**src/rtl/picomips_pkg.sv**
```systemverilog
// Shared picoMIPS definitions: field widths, word layout, opcodes, loader types.
package picomips_pkg;

    localparam int unsigned OPW  = 3;
    localparam int unsigned RAW  = 3;
    localparam int unsigned IMMW = 8;
    localparam int unsigned PAW  = 5;
    localparam int unsigned IW   = OPW + 2 * RAW + IMMW;

    // Bit offsets of each field inside an instruction word {op, rd, rs, imm}
    localparam int unsigned IMM_LSB = 0;
    localparam int unsigned RS_LSB  = IMMW;
    localparam int unsigned RD_LSB  = IMMW + RAW;
    localparam int unsigned OP_LSB  = IMMW + 2 * RAW;

    // Highest program-memory address; a non-final word written here overflows
    localparam logic [PAW-1:0] LAST_ADDR = '1;

    // Opcode set shared with the decoder; 3'b110 and 3'b111 are unassigned
    localparam logic [OPW-1:0] OP_NOP   = 3'b000;
    localparam logic [OPW-1:0] OP_ADD   = 3'b001;
    localparam logic [OPW-1:0] OP_ADDI  = 3'b010;
    localparam logic [OPW-1:0] OP_MULI  = 3'b011;
    localparam logic [OPW-1:0] OP_INPUT = 3'b100;
    localparam logic [OPW-1:0] OP_HOLD  = 3'b101;

    typedef enum logic [2:0] {
        IDLE,
        LOAD,
        WRITE,
        DONE,
        ERR
    } ldr_state_t;

    typedef struct packed {
        logic [OPW-1:0]  op;
        logic [RAW-1:0]  rd;
        logic [RAW-1:0]  rs;
        logic [IMMW-1:0] imm;
    } instr_fields_t;

endpackage

```
**src/rtl/prog_loader_if.sv**
```systemverilog
// Field-set input stream and program-memory write port of the loader.
interface prog_loader_if;
    import picomips_pkg::*;

    logic            in_valid;
    logic            in_ready;
    logic            in_last;
    logic [OPW-1:0]  in_op;
    logic [RAW-1:0]  in_rd;
    logic [RAW-1:0]  in_rs;
    logic [IMMW-1:0] in_imm;

    logic            pm_we;
    logic [PAW-1:0]  pm_addr;
    logic [IW-1:0]   pm_wdata;

    // Assembler side: produces field sets, observes memory writes
    modport master (
        output in_valid, in_last, in_op, in_rd, in_rs, in_imm,
        input  in_ready, pm_we, pm_addr, pm_wdata
    );

    // Loader side: consumes field sets, drives memory writes
    modport slave (
        input  in_valid, in_last, in_op, in_rd, in_rs, in_imm,
        output in_ready, pm_we, pm_addr, pm_wdata
    );

endinterface

```
**src/rtl/instr_encoder.sv**
```systemverilog
// Combinational assembler: packs a field set into a canonical instruction word.
module instr_encoder
    import picomips_pkg::*;
(
    input  instr_fields_t   fields,
    output logic            legal_c,
    output logic [IW-1:0]   word_c
);

    // Keep only the fields each opcode actually uses; unknown opcodes are flagged
    always_comb begin
        legal_c = 1'b1;
        word_c  = '0;
        word_c[OP_LSB +: OPW] = fields.op;
        case (fields.op)
            OP_NOP: begin
                word_c = '0;
            end
            OP_INPUT: begin
                word_c[RD_LSB +: RAW] = fields.rd;
            end
            OP_ADD: begin
                word_c[RD_LSB +: RAW] = fields.rd;
                word_c[RS_LSB +: RAW] = fields.rs;
            end
            OP_ADDI, OP_MULI: begin
                word_c[RD_LSB +: RAW]   = fields.rd;
                word_c[RS_LSB +: RAW]   = fields.rs;
                word_c[IMM_LSB +: IMMW] = fields.imm;
            end
            OP_HOLD: begin
            end
            default: begin
                legal_c = 1'b0;
                word_c  = '0;
            end
        endcase
    end

endmodule

```
**src/rtl/prog_loader.sv**
```systemverilog
// Program loader: encodes field sets, writes them to consecutive program-memory
// addresses and releases the core once the final word has been written.
module prog_loader
    import picomips_pkg::*;
(
    input  logic          clk,
    input  logic          reset,
    input  logic          start,
    prog_loader_if.slave  bus,
    output logic [PAW:0]  count,
    output logic          cpu_run,
    output logic          err
);

    localparam int unsigned CW = PAW + 1;

    ldr_state_t      state;
    ldr_state_t      state_nx;
    logic [PAW-1:0]  addr;
    logic [IW-1:0]   word_q;
    logic            last_q;
    instr_fields_t   fields;
    logic            enc_legal_c;
    logic [IW-1:0]   enc_word_c;
    logic            accept_c;

    assign fields = '{op: bus.in_op, rd: bus.in_rd, rs: bus.in_rs, imm: bus.in_imm};

    instr_encoder u_enc (
        .fields  (fields),
        .legal_c (enc_legal_c),
        .word_c  (enc_word_c)
    );

    // A start in the same cycle as a handshake discards the field set
    assign accept_c = (state == LOAD) && bus.in_valid && !start;

    assign bus.pm_addr  = addr;
    assign bus.pm_wdata = word_q;

    // State register
    always_ff @(posedge clk) begin
        if (reset) begin
            state <= IDLE;
        end else begin
            state <= state_nx;
        end
    end

    // Next-state logic
    always_comb begin
        state_nx = state;
        case (state)
            IDLE: begin
                if (start) state_nx = LOAD;
            end
            LOAD: begin
                if (start) begin
                    state_nx = LOAD;
                end else if (bus.in_valid) begin
                    state_nx = enc_legal_c ? WRITE : ERR;
                end
            end
            WRITE: begin
                if (start) begin
                    state_nx = LOAD;
                end else if (last_q) begin
                    state_nx = DONE;
                end else if (addr == LAST_ADDR) begin
                    state_nx = ERR;
                end else begin
                    state_nx = LOAD;
                end
            end
            DONE, ERR: begin
                if (start) state_nx = LOAD;
            end
            default: begin
                state_nx = IDLE;
            end
        endcase
    end

    // State-decoded outputs
    always_comb begin
        bus.in_ready = 1'b0;
        bus.pm_we    = 1'b0;
        cpu_run      = 1'b0;
        err          = 1'b0;
        case (state)
            LOAD:    bus.in_ready = 1'b1;
            WRITE:   bus.pm_we    = 1'b1;
            DONE:    cpu_run      = 1'b1;
            ERR:     err          = 1'b1;
            default: ;
        endcase
    end

    // Address/count bookkeeping and capture of the accepted word
    always_ff @(posedge clk) begin
        if (reset) begin
            addr   <= '0;
            count  <= '0;
            word_q <= '0;
            last_q <= 1'b0;
        end else begin
            if (start) begin
                addr  <= '0;
                count <= '0;
            end else if (state == WRITE) begin
                addr  <= addr + PAW'(1);
                count <= count + CW'(1);
            end
            if (accept_c && enc_legal_c) begin
                word_q <= enc_word_c;
                last_q <= bus.in_last;
            end
        end
    end

endmodule
```
**src/flat_wrapper.sv**
```systemverilog
// flat-port wrapper written by rule: the top's interface ports become plain ports
module prog_loader_flat import picomips_pkg::*;
  (clk, reset, start, count, cpu_run, err, bus_in_valid, bus_in_last, bus_in_op, bus_in_rd, bus_in_rs, bus_in_imm, bus_in_ready, bus_pm_we, bus_pm_addr, bus_pm_wdata);
  prog_loader_if bus_i ();
  input  logic clk;
  input  logic reset;
  input  logic start;
  output logic [PAW:0] count;
  output logic cpu_run;
  output logic err;
  input wire logic [$bits(bus_i.in_valid)-1:0] bus_in_valid;
  input wire logic [$bits(bus_i.in_last)-1:0] bus_in_last;
  input wire logic [$bits(bus_i.in_op)-1:0] bus_in_op;
  input wire logic [$bits(bus_i.in_rd)-1:0] bus_in_rd;
  input wire logic [$bits(bus_i.in_rs)-1:0] bus_in_rs;
  input wire logic [$bits(bus_i.in_imm)-1:0] bus_in_imm;
  output wire logic [$bits(bus_i.in_ready)-1:0] bus_in_ready;
  output wire logic [$bits(bus_i.pm_we)-1:0] bus_pm_we;
  output wire logic [$bits(bus_i.pm_addr)-1:0] bus_pm_addr;
  output wire logic [$bits(bus_i.pm_wdata)-1:0] bus_pm_wdata;
  assign bus_i.in_valid = bus_in_valid;
  assign bus_i.in_last = bus_in_last;
  assign bus_i.in_op = bus_in_op;
  assign bus_i.in_rd = bus_in_rd;
  assign bus_i.in_rs = bus_in_rs;
  assign bus_i.in_imm = bus_in_imm;
  assign bus_in_ready = bus_i.in_ready;
  assign bus_pm_we = bus_i.pm_we;
  assign bus_pm_addr = bus_i.pm_addr;
  assign bus_pm_wdata = bus_i.pm_wdata;
  prog_loader u_core (.clk(clk), .reset(reset), .start(start), .bus(bus_i), .count(count), .cpu_run(cpu_run), .err(err));
endmodule
```
**config.mk**
```make
export PLATFORM = ihp-sg13g2
export DESIGN_NAME = prog_loader_flat
export DESIGN_NICKNAME = d
export VERILOG_FILES = /design/src/rtl/picomips_pkg.sv /design/src/rtl/prog_loader_if.sv /design/src/rtl/instr_encoder.sv /design/src/rtl/prog_loader.sv /design/src/flat_wrapper.sv
export SDC_FILE = /design/constraint.sdc
export NUM_CORES = 1
export LEC_CHECK = 0
export BUFFER_PORTS_ARGS = -buffer_cell sg13g2_buf_2
export CAP_MARGIN = 0
export CORE_ASPECT_RATIO = 0.75
export CORE_MARGIN = 35
export CORE_UTILIZATION = 48
export CTS_BUF_LIST = sg13g2_buf_4 sg13g2_buf_8
export DETAILED_ROUTE_END_ITERATION = 8
export PLACE_DENSITY_LB_ADDON = 0.15
export SLEW_MARGIN = 15
export SYNTH_ARGS = -nofsm -noshare
export SYNTH_HDL_FRONTEND = slang
export SYNTH_SLANG_ARGS = --single-unit
```
**constraint.sdc**
```tcl
create_clock -name clk -period 1.1 [get_ports clk]
set_clock_uncertainty 0.05 [all_clocks]
set_input_delay 0.11 -clock clk [delete_from_list [all_inputs] [get_ports clk]]
set_output_delay 0.11 -clock clk [all_outputs]
set_load 0.02 [all_outputs]
```
**ihp-sg13g2_excerpts/config.mk**
```make
# From ihp-sg13g2/config.mk (excerpt)
# The design's config.mk overrides what is set with ?=.
export DONT_USE_CELLS += \
sg13g2_lgcp_1 \
sg13g2_sighold \
sg13g2_slgcp_1 \
sg13g2_dfrbp_2
export MIN_ROUTING_LAYER    ?= Metal2
export MAX_ROUTING_LAYER    ?= Metal5
```
**ihp-sg13g2_excerpts/tech.lef**
```lef
# From ihp-sg13g2/lef/sg13g2_tech.lef (excerpt)
LAYER Metal2
  TYPE ROUTING ;
  DIRECTION VERTICAL ;
  PITCH 0.48 ;
  WIDTH 0.20 ;
END Metal2
LAYER Metal3
  TYPE ROUTING ;
  DIRECTION HORIZONTAL ;
  PITCH 0.42 ;
  WIDTH 0.20 ;
END Metal3
LAYER Metal4
  TYPE ROUTING ;
  DIRECTION VERTICAL ;
  PITCH 0.48 ;
  WIDTH 0.20 ;
END Metal4
LAYER Metal5
  TYPE ROUTING ;
  DIRECTION HORIZONTAL ;
  PITCH 0.42 ;
  WIDTH 0.20 ;
END Metal5
# From ihp-sg13g2/lef/sg13g2_stdcell.lef (excerpt)
SITE CoreSite
  CLASS CORE ;
  SIZE 0.48 BY 3.78 ;
END CoreSite
```
**ihp-sg13g2_excerpts/setRC.tcl**
```tcl
# From ihp-sg13g2/setRC.tcl (excerpt)
# kohm/um and pF/um, for estimates until the routed wires are extracted.
set_layer_rc -layer Metal2 -resistance 2.53519E-03 -capacitance 1.69121E-04
set_layer_rc -layer Metal3 -resistance 1.54329E-03 -capacitance 1.82832E-04
set_layer_rc -layer Metal4 -resistance 6.31424E-04 -capacitance 1.66454E-04
set_layer_rc -layer Metal5 -resistance 6.84051E-04 -capacitance 8.57431E-05
set_wire_rc -signal -resistance 2.07259E-03 -capacitance 1.73072E-04
set_wire_rc -clock -resistance 2.48603E-03 -capacitance 1.44812E-04
```
**ihp-sg13g2_excerpts/cells.lib**
```liberty
/* Excerpt of the cell library that the flow read, with its values unchanged. It holds, for a
   selection of cell families, the type with the most instances after synthesis of the first run. It
   also covers part of the worst setup path after layout of the first run. Delay tables are given
   for some arcs of that path, cut to the rows and columns near its slews and loads. Other cells,
   attributes and tables are omitted. */
/* ihp-sg13g2/lib/sg13g2_stdcell_typ_1p20V_25C.lib */
library (sg13g2_stdcell_typ_1p20V_25C) {
  delay_model : table_lookup;
  capacitive_load_unit (1,pf);
  leakage_power_unit : "1pW";
  time_unit : "1ns";
  voltage_unit : "1V";
  input_threshold_pct_fall : 50;
  input_threshold_pct_rise : 50;
  nom_temperature : 25;
  nom_voltage : 1.2;
  output_threshold_pct_fall : 50;
  output_threshold_pct_rise : 50;
  slew_lower_threshold_pct_fall : 20;
  slew_lower_threshold_pct_rise : 20;
  slew_upper_threshold_pct_fall : 80;
  slew_upper_threshold_pct_rise : 80;
  operating_conditions (sg13g2_stdcell_typ_1p20V_25C) {
    process : 1;
    temperature : 25;
    voltage : 1.2;
  }
  lu_table_template (TIMING_DELAY_7x7ds1) {
    variable_1 : input_net_transition;
    variable_2 : total_output_net_capacitance;
  }
  cell (sg13g2_a21oi_1) {
    area : 9.072;
    cell_leakage_power : 114.477;
    pin (Y) {
      direction : "output";
      function : "!((A1*A2)+B1)";
      timing () {
        related_pin : "A2";
        timing_sense : negative_unate;
        timing_type : combinational;
        cell_fall (TIMING_DELAY_7x7ds1) {
          index_1 ("0.0186, 0.0966, 0.174, 0.3294");
          index_2 ("0.001, 0.0234, 0.039");
          values ( \
            "0.0437264, 0.138243, 0.202253", \
            "0.0725252, 0.175583, 0.240124", \
            "0.0914559, 0.207923, 0.275062", \
            "0.117786, 0.261257, 0.336195" \
          );
        }
      }
    }
    pin (A1) {
      direction : "input";
      capacitance : 0.00301392;
      rise_capacitance : 0.00298592;
      fall_capacitance : 0.00304192;
    }
    pin (A2) {
      direction : "input";
      capacitance : 0.00304949;
      rise_capacitance : 0.00309582;
      fall_capacitance : 0.00300316;
    }
    pin (B1) {
      direction : "input";
      capacitance : 0.00287829;
      rise_capacitance : 0.0029488;
      fall_capacitance : 0.00280779;
    }
  }
  cell (sg13g2_buf_2) {
    area : 9.072;
    pin (X) {
      direction : "output";
      function : "A";
      timing () {
        related_pin : "A";
        timing_sense : positive_unate;
        timing_type : combinational;
        cell_fall (TIMING_DELAY_7x7ds1) {
          index_1 ("0.0186, 0.0966, 0.174");
          index_2 ("0.001, 0.0468, 0.078");
          values ( \
            "0.0610477, 0.122568, 0.157706", \
            "0.0973287, 0.160149, 0.195372", \
            "0.121182, 0.185907, 0.221283" \
          );
        }
      }
    }
    pin (A) {
      direction : "input";
      capacitance : 0.00261926;
      rise_capacitance : 0.002663;
      fall_capacitance : 0.00257552;
    }
  }
  cell (sg13g2_dfrbpq_1) {
    area : 48.9888;
    cell_leakage_power : 510.516;
    pin (Q) {
      direction : "output";
      function : "IQ";
    }
    pin (CLK) {
      direction : "input";
      capacitance : 0.00276968;
      rise_capacitance : 0.00296935;
      fall_capacitance : 0.00253673;
    }
    pin (D) {
      direction : "input";
      capacitance : 0.00141962;
      rise_capacitance : 0.00140953;
      fall_capacitance : 0.00142972;
    }
    pin (RESET_B) {
      direction : "input";
      capacitance : 0.00508666;
      rise_capacitance : 0.00509659;
      fall_capacitance : 0.00507838;
    }
    ff (IQ,IQN) {
      clear : "RESET_B'";
      clocked_on : "CLK";
      next_state : "D";
    }
  }
  cell (sg13g2_dfrbpq_2) {
    area : 50.8032;
    pin (Q) {
      direction : "output";
      function : "IQ";
      timing () {
        related_pin : "CLK";
        timing_sense : non_unate;
        timing_type : rising_edge;
        cell_fall (TIMING_DELAY_7x7ds1) {
          index_1 ("0.0186, 0.0966");
          index_2 ("0.001, 0.0468, 0.078");
          values ( \
            "0.166796, 0.229169, 0.264228", \
            "0.204373, 0.266674, 0.301771" \
          );
        }
      }
    }
    pin (CLK) {
      direction : "input";
      capacitance : 0.00277906;
      rise_capacitance : 0.00297907;
      fall_capacitance : 0.00254571;
    }
    pin (D) {
      direction : "input";
      capacitance : 0.00142328;
      rise_capacitance : 0.00141333;
      fall_capacitance : 0.00143324;
    }
    pin (RESET_B) {
      direction : "input";
      capacitance : 0.00513072;
      rise_capacitance : 0.00514108;
      fall_capacitance : 0.00512209;
    }
    ff (IQ,IQN) {
      clear : "RESET_B'";
      clocked_on : "CLK";
      next_state : "D";
    }
  }
  cell (sg13g2_nand2b_2) {
    area : 14.5152;
    pin (Y) {
      direction : "output";
      function : "!(!A_N*B)";
      timing () {
        related_pin : "A_N";
        timing_sense : positive_unate;
        timing_type : combinational;
        cell_fall (TIMING_DELAY_7x7ds1) {
          index_1 ("0.0186, 0.0966");
          index_2 ("0.001, 0.0468");
          values ( \
            "0.0842136, 0.188233", \
            "0.122387, 0.226631" \
          );
        }
      }
    }
    pin (A_N) {
      direction : "input";
      capacitance : 0.00219968;
      rise_capacitance : 0.00223209;
      fall_capacitance : 0.00216728;
    }
    pin (B) {
      direction : "input";
      capacitance : 0.00561566;
      rise_capacitance : 0.00570838;
      fall_capacitance : 0.00552294;
    }
  }
  cell (sg13g2_o21ai_1) {
    area : 9.072;
    cell_leakage_power : 126.64;
    pin (Y) {
      direction : "output";
      function : "!((A1+A2)*B1)";
      timing () {
        related_pin : "A2";
        timing_sense : negative_unate;
        timing_type : combinational;
        cell_rise (TIMING_DELAY_7x7ds1) {
          index_1 ("0.0186, 0.0966, 0.174");
          index_2 ("0.001, 0.0234, 0.039");
          values ( \
            "0.0584838, 0.216364, 0.323736", \
            "0.0878974, 0.251992, 0.359716", \
            "0.108542, 0.286795, 0.394957" \
          );
        }
      }
    }
    pin (A1) {
      direction : "input";
      capacitance : 0.00337155;
      rise_capacitance : 0.00346418;
      fall_capacitance : 0.00327892;
    }
    pin (A2) {
      direction : "input";
      capacitance : 0.0033406;
      rise_capacitance : 0.00352754;
      fall_capacitance : 0.00315366;
    }
    pin (B1) {
      direction : "input";
      capacitance : 0.00320963;
      rise_capacitance : 0.00329962;
      fall_capacitance : 0.00311964;
    }
  }
  cell (sg13g2_or4_1) {
    area : 14.5152;
    pin (X) {
      direction : "output";
      function : "(A+B+C+D)";
      timing () {
        related_pin : "C";
        timing_sense : positive_unate;
        timing_type : combinational;
        cell_fall (TIMING_DELAY_7x7ds1) {
          index_1 ("0.0186, 0.0966");
          index_2 ("0.001, 0.0234");
          values ( \
            "0.166238, 0.252877", \
            "0.191865, 0.279143" \
          );
        }
      }
    }
    pin (A) {
      direction : "input";
      capacitance : 0.00258785;
      rise_capacitance : 0.00260102;
      fall_capacitance : 0.00257468;
    }
    pin (B) {
      direction : "input";
      capacitance : 0.00249715;
      rise_capacitance : 0.00253225;
      fall_capacitance : 0.00246206;
    }
    pin (C) {
      direction : "input";
      capacitance : 0.00246439;
      rise_capacitance : 0.00251537;
      fall_capacitance : 0.00241342;
    }
    pin (D) {
      direction : "input";
      capacitance : 0.00238229;
      rise_capacitance : 0.00248657;
      fall_capacitance : 0.00227801;
    }
  }
}
```
### The excerpt's cells in the synthesized netlist of the first run

Cells by type
* dfrbpq_1: number 32, total area 1567.6 µm²
* a21oi_1: number 20, total area 181.4 µm²
* o21ai_1: number 20, total area 181.4 µm²
* buf_2: number 4, total area 36.3 µm²
* or4_1: number 2, total area 29.0 µm²
* nand2b_2: number 1, total area 14.5 µm²
* other types (23): number 101, total area 981.6 µm²
* all cells: number 180, total area 2991.9 µm²

### Worst setup path after layout of the first run, arc by arc

With extracted wires. A load is pins plus wire; the timer also models wire resistance, so a delay can differ from the table's value at that load.

* kind: reg2reg
* launch clock arrival: 0.2156 ns

Arc by arc
* dfrbpq_2: arc CLK -> Q, edges rise -> fall, wire delay to the input 0.0000 ns, slew at the input 0.0397 ns, load 0.0116 pF, arc delay 0.1914 ns
* nand2b_2: arc A_N -> Y, edges fall -> fall, wire delay to the input 0.0001 ns, slew at the input 0.0313 ns, load 0.0181 pF, arc delay 0.1293 ns
* or4_1: arc C -> X, edges fall -> fall, wire delay to the input 0.0001 ns, slew at the input 0.0707 ns, load 0.0133 pF, arc delay 0.2310 ns
* buf_2: arc A -> X, edges fall -> fall, wire delay to the input 0.0001 ns, slew at the input 0.0744 ns, load 0.0281 pF, arc delay 0.1237 ns
* o21ai_1: arc A2 -> Y, edges fall -> rise, wire delay to the input 0.0004 ns, slew at the input 0.0558 ns, load 0.0074 pF, arc delay 0.1184 ns
* a21oi_1: arc A2 -> Y, edges rise -> fall, wire delay to the input 0.0001 ns, slew at the input 0.1099 ns, load 0.0059 pF, arc delay 0.0989 ns

* arrival: 1.1092 ns
* data required time: 1.1416 ns
* path slack: 0.0324 ns

==> results of run 1 <==
cells in the final DEF (no fill, tap or decap), types with 3 or more instances in the layout:
master	n
buf_2	62
tiehi	32
dfrbpq_1	30
buf_1	21
o21ai_1	20
a21oi_1	20
nor2_1	18
inv_1	17
nand4_1	15
nor3_1	10
xnor2_1	10
buf_4	10
nand3_1	8
a221oi_1	3
nand2_1	3
power by group:
| group | switching [mW] | internal (mW) | total (mW) |
|---|---|---|---|
| sequential | 0.0114 | 1.60 | 1.61 |
| clock | 0.286 | 0.318 | 0.604 |
| combinational | 0.154 | 0.0991 | 0.253 |
critical path, stage by stage (launching register included):
cell      delay [ps]
dfrbpq_2         190
nand2b_2         130
or4_1            230
buf_2            120
o21ai_1          120
a21oi_1          100
cells by family (layout without fill, tap and decap cells):
kind of cell,after synthesis,count (layout),share of synthesized area (%)
AOI/OAI and AO/OA,45,45,14.4
muxes,1,1,0.606
xor gates and xnor gates,10,10,4.85
DFF,32,32,52.4
and+or+nand+nor,68,68,21.5
buffers and inverters,23,111,6.00
other,1,32,0.243
how the worst max path moves through the flow:
stage | startpoint | end
6_report | u_core.state[1] | u_core.bus.pm_wdata[13]
3_3_place_gp | u_core.state[1] | u_core.last_q
3_5_place_dp | u_core.state[0] | u_core.state[0]
4_1_cts | u_core.state[2] | bus_pm_we
2_1_floorplan | u_core.state[1] | u_core.bus.pm_wdata[7]
5_1_grt | u_core.state[1] | u_core.bus.pm_wdata[13]
what timing repair did:
item / CTS / global route
endpoints found under the setup margin: 2 / 25
pin swaps: 1 / 5
setup buffers: 1 / 6
gates resized for setup: 2 / 9
sequential cells by signal, indices dropped and copies added, names as in the netlist:
signal	cells
u_core.bus.pm_wdata	17
u_core.bus.pm_addr	5
u_core.state	3
u_core.count	6
u_core.last_q	1
cell type report:
class                   count  area [um2]
clock buffers               9         131
inverters                  10        54.4
multi-input cells         124        1250
tie cells                  32         232
fillers                   313        1800
clock inverters             7        38.1
flip-flops and latches     32        1570
repair buffers             85         753
routing by layer:
metal / up-vias / GRT usage, % / wire [um] / part of all wire, %
Metal1: 868 / - / - / -
Metal2: 674 / 11.0 / 4010 / 56
Metal3: 18 / 6.83 / 3040 / 43
Metal4: 0 / 0 / 86 / 1.2
Metal5: - / 0 / 0 / 0
==> results.md, run 1 <==
- Vias in the first global route: approximately 1.7k
- I/O pin total: 54
- H-tree Lvls: 3
- Reg clk slew, reported paths: around 40 ps
- Port buffer count: 53
- Net count reported at finish: roughly 320
- Syn Std Cell Area: 0.00299 mm2
- Hold endpoint: u_core.bus.pm_wdata[4]
- Worst Hold Depth: 3
- Synthesized flop and latch total: 32
- Router iterations before antenna repair: 4
- Reg-to-reg critical path startpoint: u_core.state[1]
- DR vias/cell: 5.22
- Slack of the worst reg-to-reg path: roughly 32 ps
- Fin crit share: 97.1%
- Clock Tree Buf Depth: 2
- Worst EP arrival: 1110 ps
- Leak pwr: ~130 nW
- Synth-to-layout area growth: 34.7%
- Post-layout instance area: 0.00403 mm2
- First-pass GRT wire length: around 11000 um
- Post-DP Area: 0.00376 mm2
- Worst slew pin tran: 180 ps
- Post-Place Setup Slack: ~37 ps
- Top-count cell post-synth: dfrbpq_1
- Hold buffer count at CTS: 0
- Slew Limit Fails: 0
- Clock sink count: 32
- RSZ-0062 raised after global routing: true
- Root Buffer: buf_4
- Drt total wl: slightly above 7000 um
- Initial Utilization: about half
- Cell count after synthesis: 180
- Dpl cells: around 280
- Largest net degree at the start of global routing: 9
- Total Power: ~2.5 mW
- Max Freq: 937 MHz
- DRC: 0
- Hold Vio Cnt, Final: 0
- Peak supply drop: about 4.8 mV
- Fin cells: approximately 300
- Core ar.: between 0.005 and 0.006 mm2
- Main synth FF type: dfrbpq_1
- TritonCTS Buffers: 9
- CTS tree: built
- Max-Slew Margin vs Limit: about 93%
- Worst path required time: approximately 1100 ps
- Die Y: ~140 um
- Syn. warnings: 1
- Status: finished, final reports clean
- Type of the worst setup path: flip-flop to flip-flop
- Via count: roughly 1.6k
- Max-fanout violation count: 0
- Die X: about 160 um
- Post-route ant nets: 0
- GP Congestion: roughly 0.51
- Worst hold path class: input port to flip-flop
- Wire length per cell: ~24 um
- Crit Path Max Fanout: 6
- Crit path capture type: flip-flop
- Worst setup slack after layout: about 32 ps
- Post-synth cell types: 29
- GRT Total Usage: 4.35%
- Sequential share of the synthesized area: 52.4%
- Worst r2r path cells: 5
- Total gr overflow: 0
- Critical path launch point type: flip-flop
- Setup TNS: 0 ps
- Synth top area share: 52.4%
- RR Endpoint: u_core.bus.pm_wdata[13]
- Largest area contributor in the netlist: dfrbpq_1
- Die area: about 0.022 mm2
- Later-pin clock latency in the skew report: about 220 ps
- Rows: 17
- Commonest cells post-synth: dfrbpq_1, a21oi_1, o21ai_1
- Iter 0 DRT Violations: 65
- Antenna violations before repair: 0
- Min-delay src: bus_in_imm[4]
- # diodes: 0
- Period minus WS final: approximately 1100 ps
- Fraction of layout instances using a drive strength above 1: 26.8%
- # Taps: 0
- # setup viols final: 0
- Mean Syn Cell Area: approximately 17 um2
- Post-layout util: around 70%
- Dominant cells by area after synthesis: dfrbpq_1, a21oi_1, o21ai_1
- Fin Hold WS: 21.8 ps
- Max-cap violation count: 0
- Power Density: 613 mW/mm2
- Final HPWL from detailed placement: roughly 6000 um
No activity file was read; power rests on OpenSTA's default activity.
==> run 2: changes to the inputs <==
--- a/config.mk
+++ b/config.mk
@@ -9,9 +9,10 @@
 export CAP_MARGIN = 0
 export CORE_ASPECT_RATIO = 0.75
 export CORE_MARGIN = 35
-export CORE_UTILIZATION = 48
+export CORE_UTILIZATION = 25
 export CTS_BUF_LIST = sg13g2_buf_4 sg13g2_buf_8
 export DETAILED_ROUTE_END_ITERATION = 8
+export HOLD_SLACK_MARGIN = 0.12
 export PLACE_DENSITY_LB_ADDON = 0.15
 export SLEW_MARGIN = 15
 export SYNTH_ARGS = -nofsm -noshare
==> results.md, run 2 (same netlist as run 1, synthesis figures left out) <==
- Status: finished, final reports clean
- Max Freq: 941 MHz (+0.51%)
- Core ar.: 0.0115 mm2 (+96%)
- Port buffer count: 53 (unchanged)
- First-pass GRT wire length: 12400 um (+14%)
- Vias in the first global route: 1846 (+11%)
- Largest net degree at the start of global routing: 9 (unchanged)
- Die Y: 165 um (+19%)
- Initial Utilization: 26.1% (-25 points)
- Period minus WS final: 1060 ps (-5.38 ps)
- Post-route ant nets: 0 (unchanged)
- # Taps: 0 (unchanged)
- Post-layout instance area: 0.00439 mm2 (+9.0%)
- Worst slew pin tran: 175 ps (-5.38 ps)
- Most common cell after layout, fill and taps aside: buf_2
- Later-pin clock latency in the skew report: 230 ps (about the same)
- Die area: 0.0323 mm2 (+45%)
- Clk pwr share: 24.4% (about the same)
- Max reg flops: 17 (unchanged)
- Critical path launch point type: input port
- Iter 0 DRT Violations: 51 (-22%)
- Synth-to-layout area growth: 46.8%
- Worst setup slack after layout: 37.8 ps (+5.38 ps)
- Total gr overflow: 0 (unchanged)
- Crit Path Max Fanout: 8 (+2)
- Slew Limit Fails: 0 (unchanged)
- Router iterations before antenna repair: 4 (unchanged)
- Post-Place Setup Slack: 32.7 ps (-3.96 ps)
- Internal Power: 2.06 mW (+2.2%)
- Worst EP arrival: 1110 ps (about the same)
- # diodes: 0 (unchanged)
- GRT Total Usage: 3.49% (-0.85 points)
- Rows: 24 (+7)
- Max-Slew Margin vs Limit: 93.0% (+0.21 points)
- Worst hold path class: input port to flip-flop
- CTS tree: built
- Psw: 0.476 mW (+5.7%)
- Comb pwr share: 12.1% (+1.9 points)
- Fraction of layout instances using a drive strength above 1: 25.5% (-1.2 points)
- Drt total wl: 8170 um (+14%)
- CP cell instances: dlygate4sd3_1 > buf_2 > inv_1 > buf_1 > o21ai_1 > a21oi_1
- Most frequent cells in the layout: buf_2, tiehi, dfrbpq_1, buf_1
- Family with the most delay on the worst path: buffers and inverters
- Post-DP Area: 0.00382 mm2 (+1.4%)
- Max-cap violation count: 0 (unchanged)
- Via count: 1664 (+6.7%)
- Peak supply drop: 6.17 mV (+28%)
- Wire length per cell: 25.5 um (+6.6%)
- H-tree Lvls: 3 (unchanged)
- DR vias/cell: 5.18 (-0.64%)
- Max-fanout violation count: 0 (unchanged)
- Post-layout util: 38.4% (-31 points)
- Reg clk slew, reported paths: 40 ps (about the same)
- Switch share: 18.8% (+0.51 points)
- I/O pin total: 54 (unchanged)
- Fin crit share: 96.6% (-0.49 points)
- Net count reported at finish: 338 (+7.0%)
- Hold Vio Cnt, Final: 0 (unchanged)
- Final HPWL from detailed placement: 6430 um (+8.8%)
- Die X: 196 um (+22%)
- GP Congestion: 0.503 (-1.5%)
- CP max stage cell: dlygate4sd3_1
- Type of the worst setup path: input port to flip-flop
- Clock Tree Buf Depth: 2 (unchanged)
- Leak pwr: 458 nW (+260%)
- Antenna violations before repair: 0 (unchanged)
- # setup viols final: 0 (unchanged)
- DRC: 0 (unchanged)
- Worst path required time: 1150 ps (about the same)
- Fin Hold WS: 140 ps (+118 ps)
- Clock sink count: 32 (unchanged)
- Critical path's largest stage delay: 360 ps (+130 ps)
- Power Density: 578 mW/mm2 (-5.6%)
- RSZ-0062 raised after global routing: true
- Crit path capture type: flip-flop
- Worst path bufs/invs: 4 (+3)
- Flop pwr share: 63.4% (-1.9 points)
- TritonCTS Buffers: 9 (unchanged)
- Root Buffer: buf_4
run 2: cell count changes in the layout (fill, tap and decap cells not counted), sizes merged:
cell and change:
buf +3, dlygate4sd3 +19
run 2: final timing paths:
check                     startpoint                       to  slack [ps]  cells past startpoint
max                     bus_in_valid   u_core.bus.pm_wdata[1]          40                      6
min                            start  u_core.bus.pm_wdata[16]         140                      4
max reg2reg          u_core.state[1]   u_core.bus.pm_wdata[1]          70                      5
min reg2reg  u_core.bus.pm_wdata[10]  u_core.bus.pm_wdata[10]         250                      2
run 2: final cells by class:
class / count / area [um2]
Clock buffer: 9 / 131
Clock inverter: 7 / 38.1
Fill cell: 766 / 7060
Inverter: 10 / 54.4
Multi-Input combinational cell: 124 / 1260
Sequential cell: 32 / 1570
Tie cell: 32 / 232
Timing Repair Buffer: 107 / 1110
run 2: per-stage QoR:
step / power (mW) / instances / setup TNS [ps]
2_1_floorplan: 1.77 / 211 / 0
3_3_place_gp: 1.88 / 281 / 0
3_5_place_dp: 1.88 / 281 / 0
4_1_cts: 2.56 / 320 / 0
5_1_grt: 2.66 / 321 / -22.5
6_report: 2.54 / 321 / 0
run 2: worst min-delay path: stages:
cell and delay, ps:
buf_2 90, nor3_1 70, nand4_1 60, a21oi_1 50
run 2: what timing repair did:
action	4_1_cts	5_1_grt
hold buffers	19	0
pin swaps	1	4
resized for setup	1	12
setup endpoints to repair	1	22
setup buffers	4	1
hold endpoints to repair	20	0
run 2: routing by layer:
metal   global-route usage, %  wire [um]  vias up
Metal5                      0          0        -
Metal1                      -          -      910
Metal4                      0         39        0
Metal3                   6.31       4050       14
Metal2                   7.82       4080      740
run 2: power by group through the flow:
| stage | registers [mW] | logic [mW] | clock network, mW |
|---|---|---|---|
| 2_1_floorplan | 1.64 | 0.136 | 0 |
| 3_3_place_gp | 1.63 | 0.247 | 0 |
| 3_5_place_dp | 1.63 | 0.247 | 0 |
| 4_1_cts | 1.61 | 0.299 | 0.652 |
| 5_1_grt | 1.61 | 0.339 | 0.714 |
| 6_report | 1.61 | 0.308 | 0.620 |
==> run 3: changes to the inputs <==
--- a/config.mk
+++ b/config.mk
@@ -7,10 +7,13 @@
 export LEC_CHECK = 0
 export BUFFER_PORTS_ARGS = -buffer_cell sg13g2_buf_2
 export CAP_MARGIN = 0
+export CELL_PAD_IN_SITES_DETAIL_PLACEMENT = 2
+export CELL_PAD_IN_SITES_GLOBAL_PLACEMENT = 2
 export CORE_ASPECT_RATIO = 0.75
 export CORE_MARGIN = 35
 export CORE_UTILIZATION = 25
 export CTS_BUF_LIST = sg13g2_buf_4 sg13g2_buf_8
+export CTS_CLUSTER_SIZE = 8
 export DETAILED_ROUTE_END_ITERATION = 8
 export HOLD_SLACK_MARGIN = 0.12
 export PLACE_DENSITY_LB_ADDON = 0.15
==> results.md, run 3 (same netlist as run 1, synthesis figures left out) <==
- Status: finished, final reports clean
- Setup TNS: 0 ps (unchanged)
- Via count: 1650 (-0.84%)
- Root Buffer: buf_4
- Max-cap violation count: 0 (unchanged)
- Clock Tree Buf Depth: 2 (unchanged)
- Most common cell after layout, fill and taps aside: buf_2
- Worst slew pin tran: 203 ps (+28.2 ps)
- Largest net degree at the start of global routing: 9 (unchanged)
- H-tree Lvls: 3 (unchanged)
- Initial Utilization: 26.1% (unchanged)
- Wire length per cell: 27.5 um (+8.0%)
- Crit Path Max Fanout: 6 (-2)
- Leak pwr: 453 nW (-1.1%)
- Clock sink count: 32 (unchanged)
- Slack of the worst reg-to-reg path: 20 ps (-50 ps)
- Max reg flops: 17 (unchanged)
- Drt total wl: 8770 um (+7.3%)
- Die X: 196 um (unchanged)
- DRC: 0 (unchanged)
- Slew Limit Fails: 0 (unchanged)
- Type of the worst setup path: flip-flop to flip-flop
- Worst setup slack after layout: 23.8 ps (-14.0 ps)
- Rows: 24 (unchanged)
- Post-Place Setup Slack: 21.5 ps (-11.2 ps)
- Crit path capture type: flip-flop
- CTS tree: built
- Die Y: 165 um (unchanged)
- Vias in the first global route: 1935 (+4.8%)
- Fin crit share: 97.8% (+1.3 points)
- Worst EP arrival: 1130 ps (+20 ps)
- Fillers: 792 (+3.4%)
- Post-DP Area: 0.00383 mm2 (+0.24%)
- Length of routed wiring on Metal2: 4750 um (+16%)
- Post-route ant nets: 0 (unchanged)
- Max-Slew Margin vs Limit: 91.9% (-1.1 points)
- Later-pin clock latency in the skew report: 230 ps (about the same)
- Most frequent cells in the layout: buf_2, tiehi, dfrbpq_1, o21ai_1, a21oi_1
- Reg clk slew, reported paths: 40 ps (about the same)
- # setup viols final: 0 (unchanged)
- Peak supply drop: 6.49 mV (+5.0%)
- Iter 0 DRT Violations: 50 (-2.0%)
- Period minus WS final: 1080 ps (+14.0 ps)
- Max-fanout violation count: 0 (unchanged)
- Final HPWL from detailed placement: 6960 um (+8.2%)
- GP Congestion: 0.510 (+1.2%)
- Fraction of layout instances using a drive strength above 1: 27.0% (+1.4 points)
- Die area: 0.0323 mm2 (unchanged)
- First-pass GRT wire length: 13000 um (+5.1%)
- Worst path required time: 1150 ps (about the same)
- Metal3 wire len: 4000 um (-1.2%)
- Antenna violations before repair: 0 (unchanged)
- # Taps: 0 (unchanged)
- Hold Vio Cnt, Final: 0 (unchanged)
- Core ar.: 0.0115 mm2 (unchanged)
- Port buffer count: 53 (unchanged)
- Net count reported at finish: 336 (-0.59%)
- # diodes: 0 (unchanged)
- Total gr overflow: 0 (unchanged)
- Synth-to-layout area growth: 47.4%
- Critical path launch point type: flip-flop
- I/O pin total: 54 (unchanged)
- Worst r2r path cells: 5 (unchanged)
- Max Freq: 929 MHz (-1.3%)
- Worst hold path class: input port to flip-flop
- GRT Total Usage: 3.65% (+0.15 points)
- DR vias/cell: 5.17 (-0.22%)
- TritonCTS Buffers: 9 (unchanged)
- Worst Hold Depth: 4 (unchanged)
- RSZ-0062 raised after global routing: true
- Metal4 wire len: 18 um (-54%)
- Hold buffer count at CTS: 19 (unchanged)
- Power Density: 582 mW/mm2 (+0.66%)
- Router iterations before antenna repair: 4 (unchanged)
- Post-layout instance area: 0.00441 mm2 (+0.37%)
==> run 3: cell types whose count changed in the layout (fill, tap and decap cells not counted), sizes merged <==
| cell | before | now |
|---|---|---|
| buf | 97 | 95 |
==> run 3: area by class of cell <==
| type | instances | area, um2 | share of cell area, % |
|---|---|---|---|
| clock buffers | 9 | 131 | 2.96 |
| clock inverters | 7 | 38.1 | 0.864 |
| inverters | 10 | 54.4 | 1.23 |
| multi-input cells | 124 | 1260 | 28.7 |
| flip-flops and latches | 32 | 1570 | 35.7 |
| tie cells | 32 | 232 | 5.27 |
| repair buffers | 105 | 1120 | 25.3 |
==> run 3: stage by stage <==
| stage | hold WS (ps) | total power [mW] | util, % | instances |
|---|---|---|---|---|
| 6_report | 111 | 2.57 | 38.5 | 319 |
| 5_1_grt | 118 | 2.67 | 38.5 | 319 |
| 4_1_cts | 99.2 | 2.58 | 37.8 | 316 |
| 3_5_place_dp | 246 | 1.88 | 33.4 | 281 |
| 3_3_place_gp | 245 | 1.88 | 33.4 | 281 |
| 2_1_floorplan | 119 | 1.77 | - | 211 |
==> run 3: worst paths after layout <==
kind,end,start
worst max-delay path,u_core.bus.pm_wdata[10],u_core.state[1]
worst min-delay path,u_core.bus.pm_wdata[14],start
worst max register to register,u_core.bus.pm_wdata[10],u_core.state[1]
worst min register to register,u_core.bus.pm_wdata[5],u_core.bus.pm_wdata[5]
==> run 3: worst max-delay path: stages (launching register included) <==
cell and delay [ps]:
dfrbpq_2 190, nand2b_2 120, nor4_2 180, buf_2 160
nand4_1 140, a21oi_1 110
==> run 3: power by group <==
group | internal (mW) | switching, mW
Combinational | 0.146 | 0.165
Clock | 0.319 | 0.321
Sequential | 1.60 | 0.0122
Total | 2.07 | 0.498
==> run 3: repair_timing <==
action | in CTS | in global routing
hold endpoints to repair | 19 | 1
endpoints found under the setup margin | 3 | 14
pin swaps | 0 | 14
setup buffers | 1 | 3
gates resized for setup | 5 | 12
==> run 3: layer usage <==
metal | track usage [%] | share of wire (%) | up-vias
Metal4 | 0 | 0.21 | 0
Metal3 | 6.03 | 46 | 4
Metal5 | 0 | 0 | -
Metal1 | - | - | 904
Metal2 | 8.90 | 54 | 742
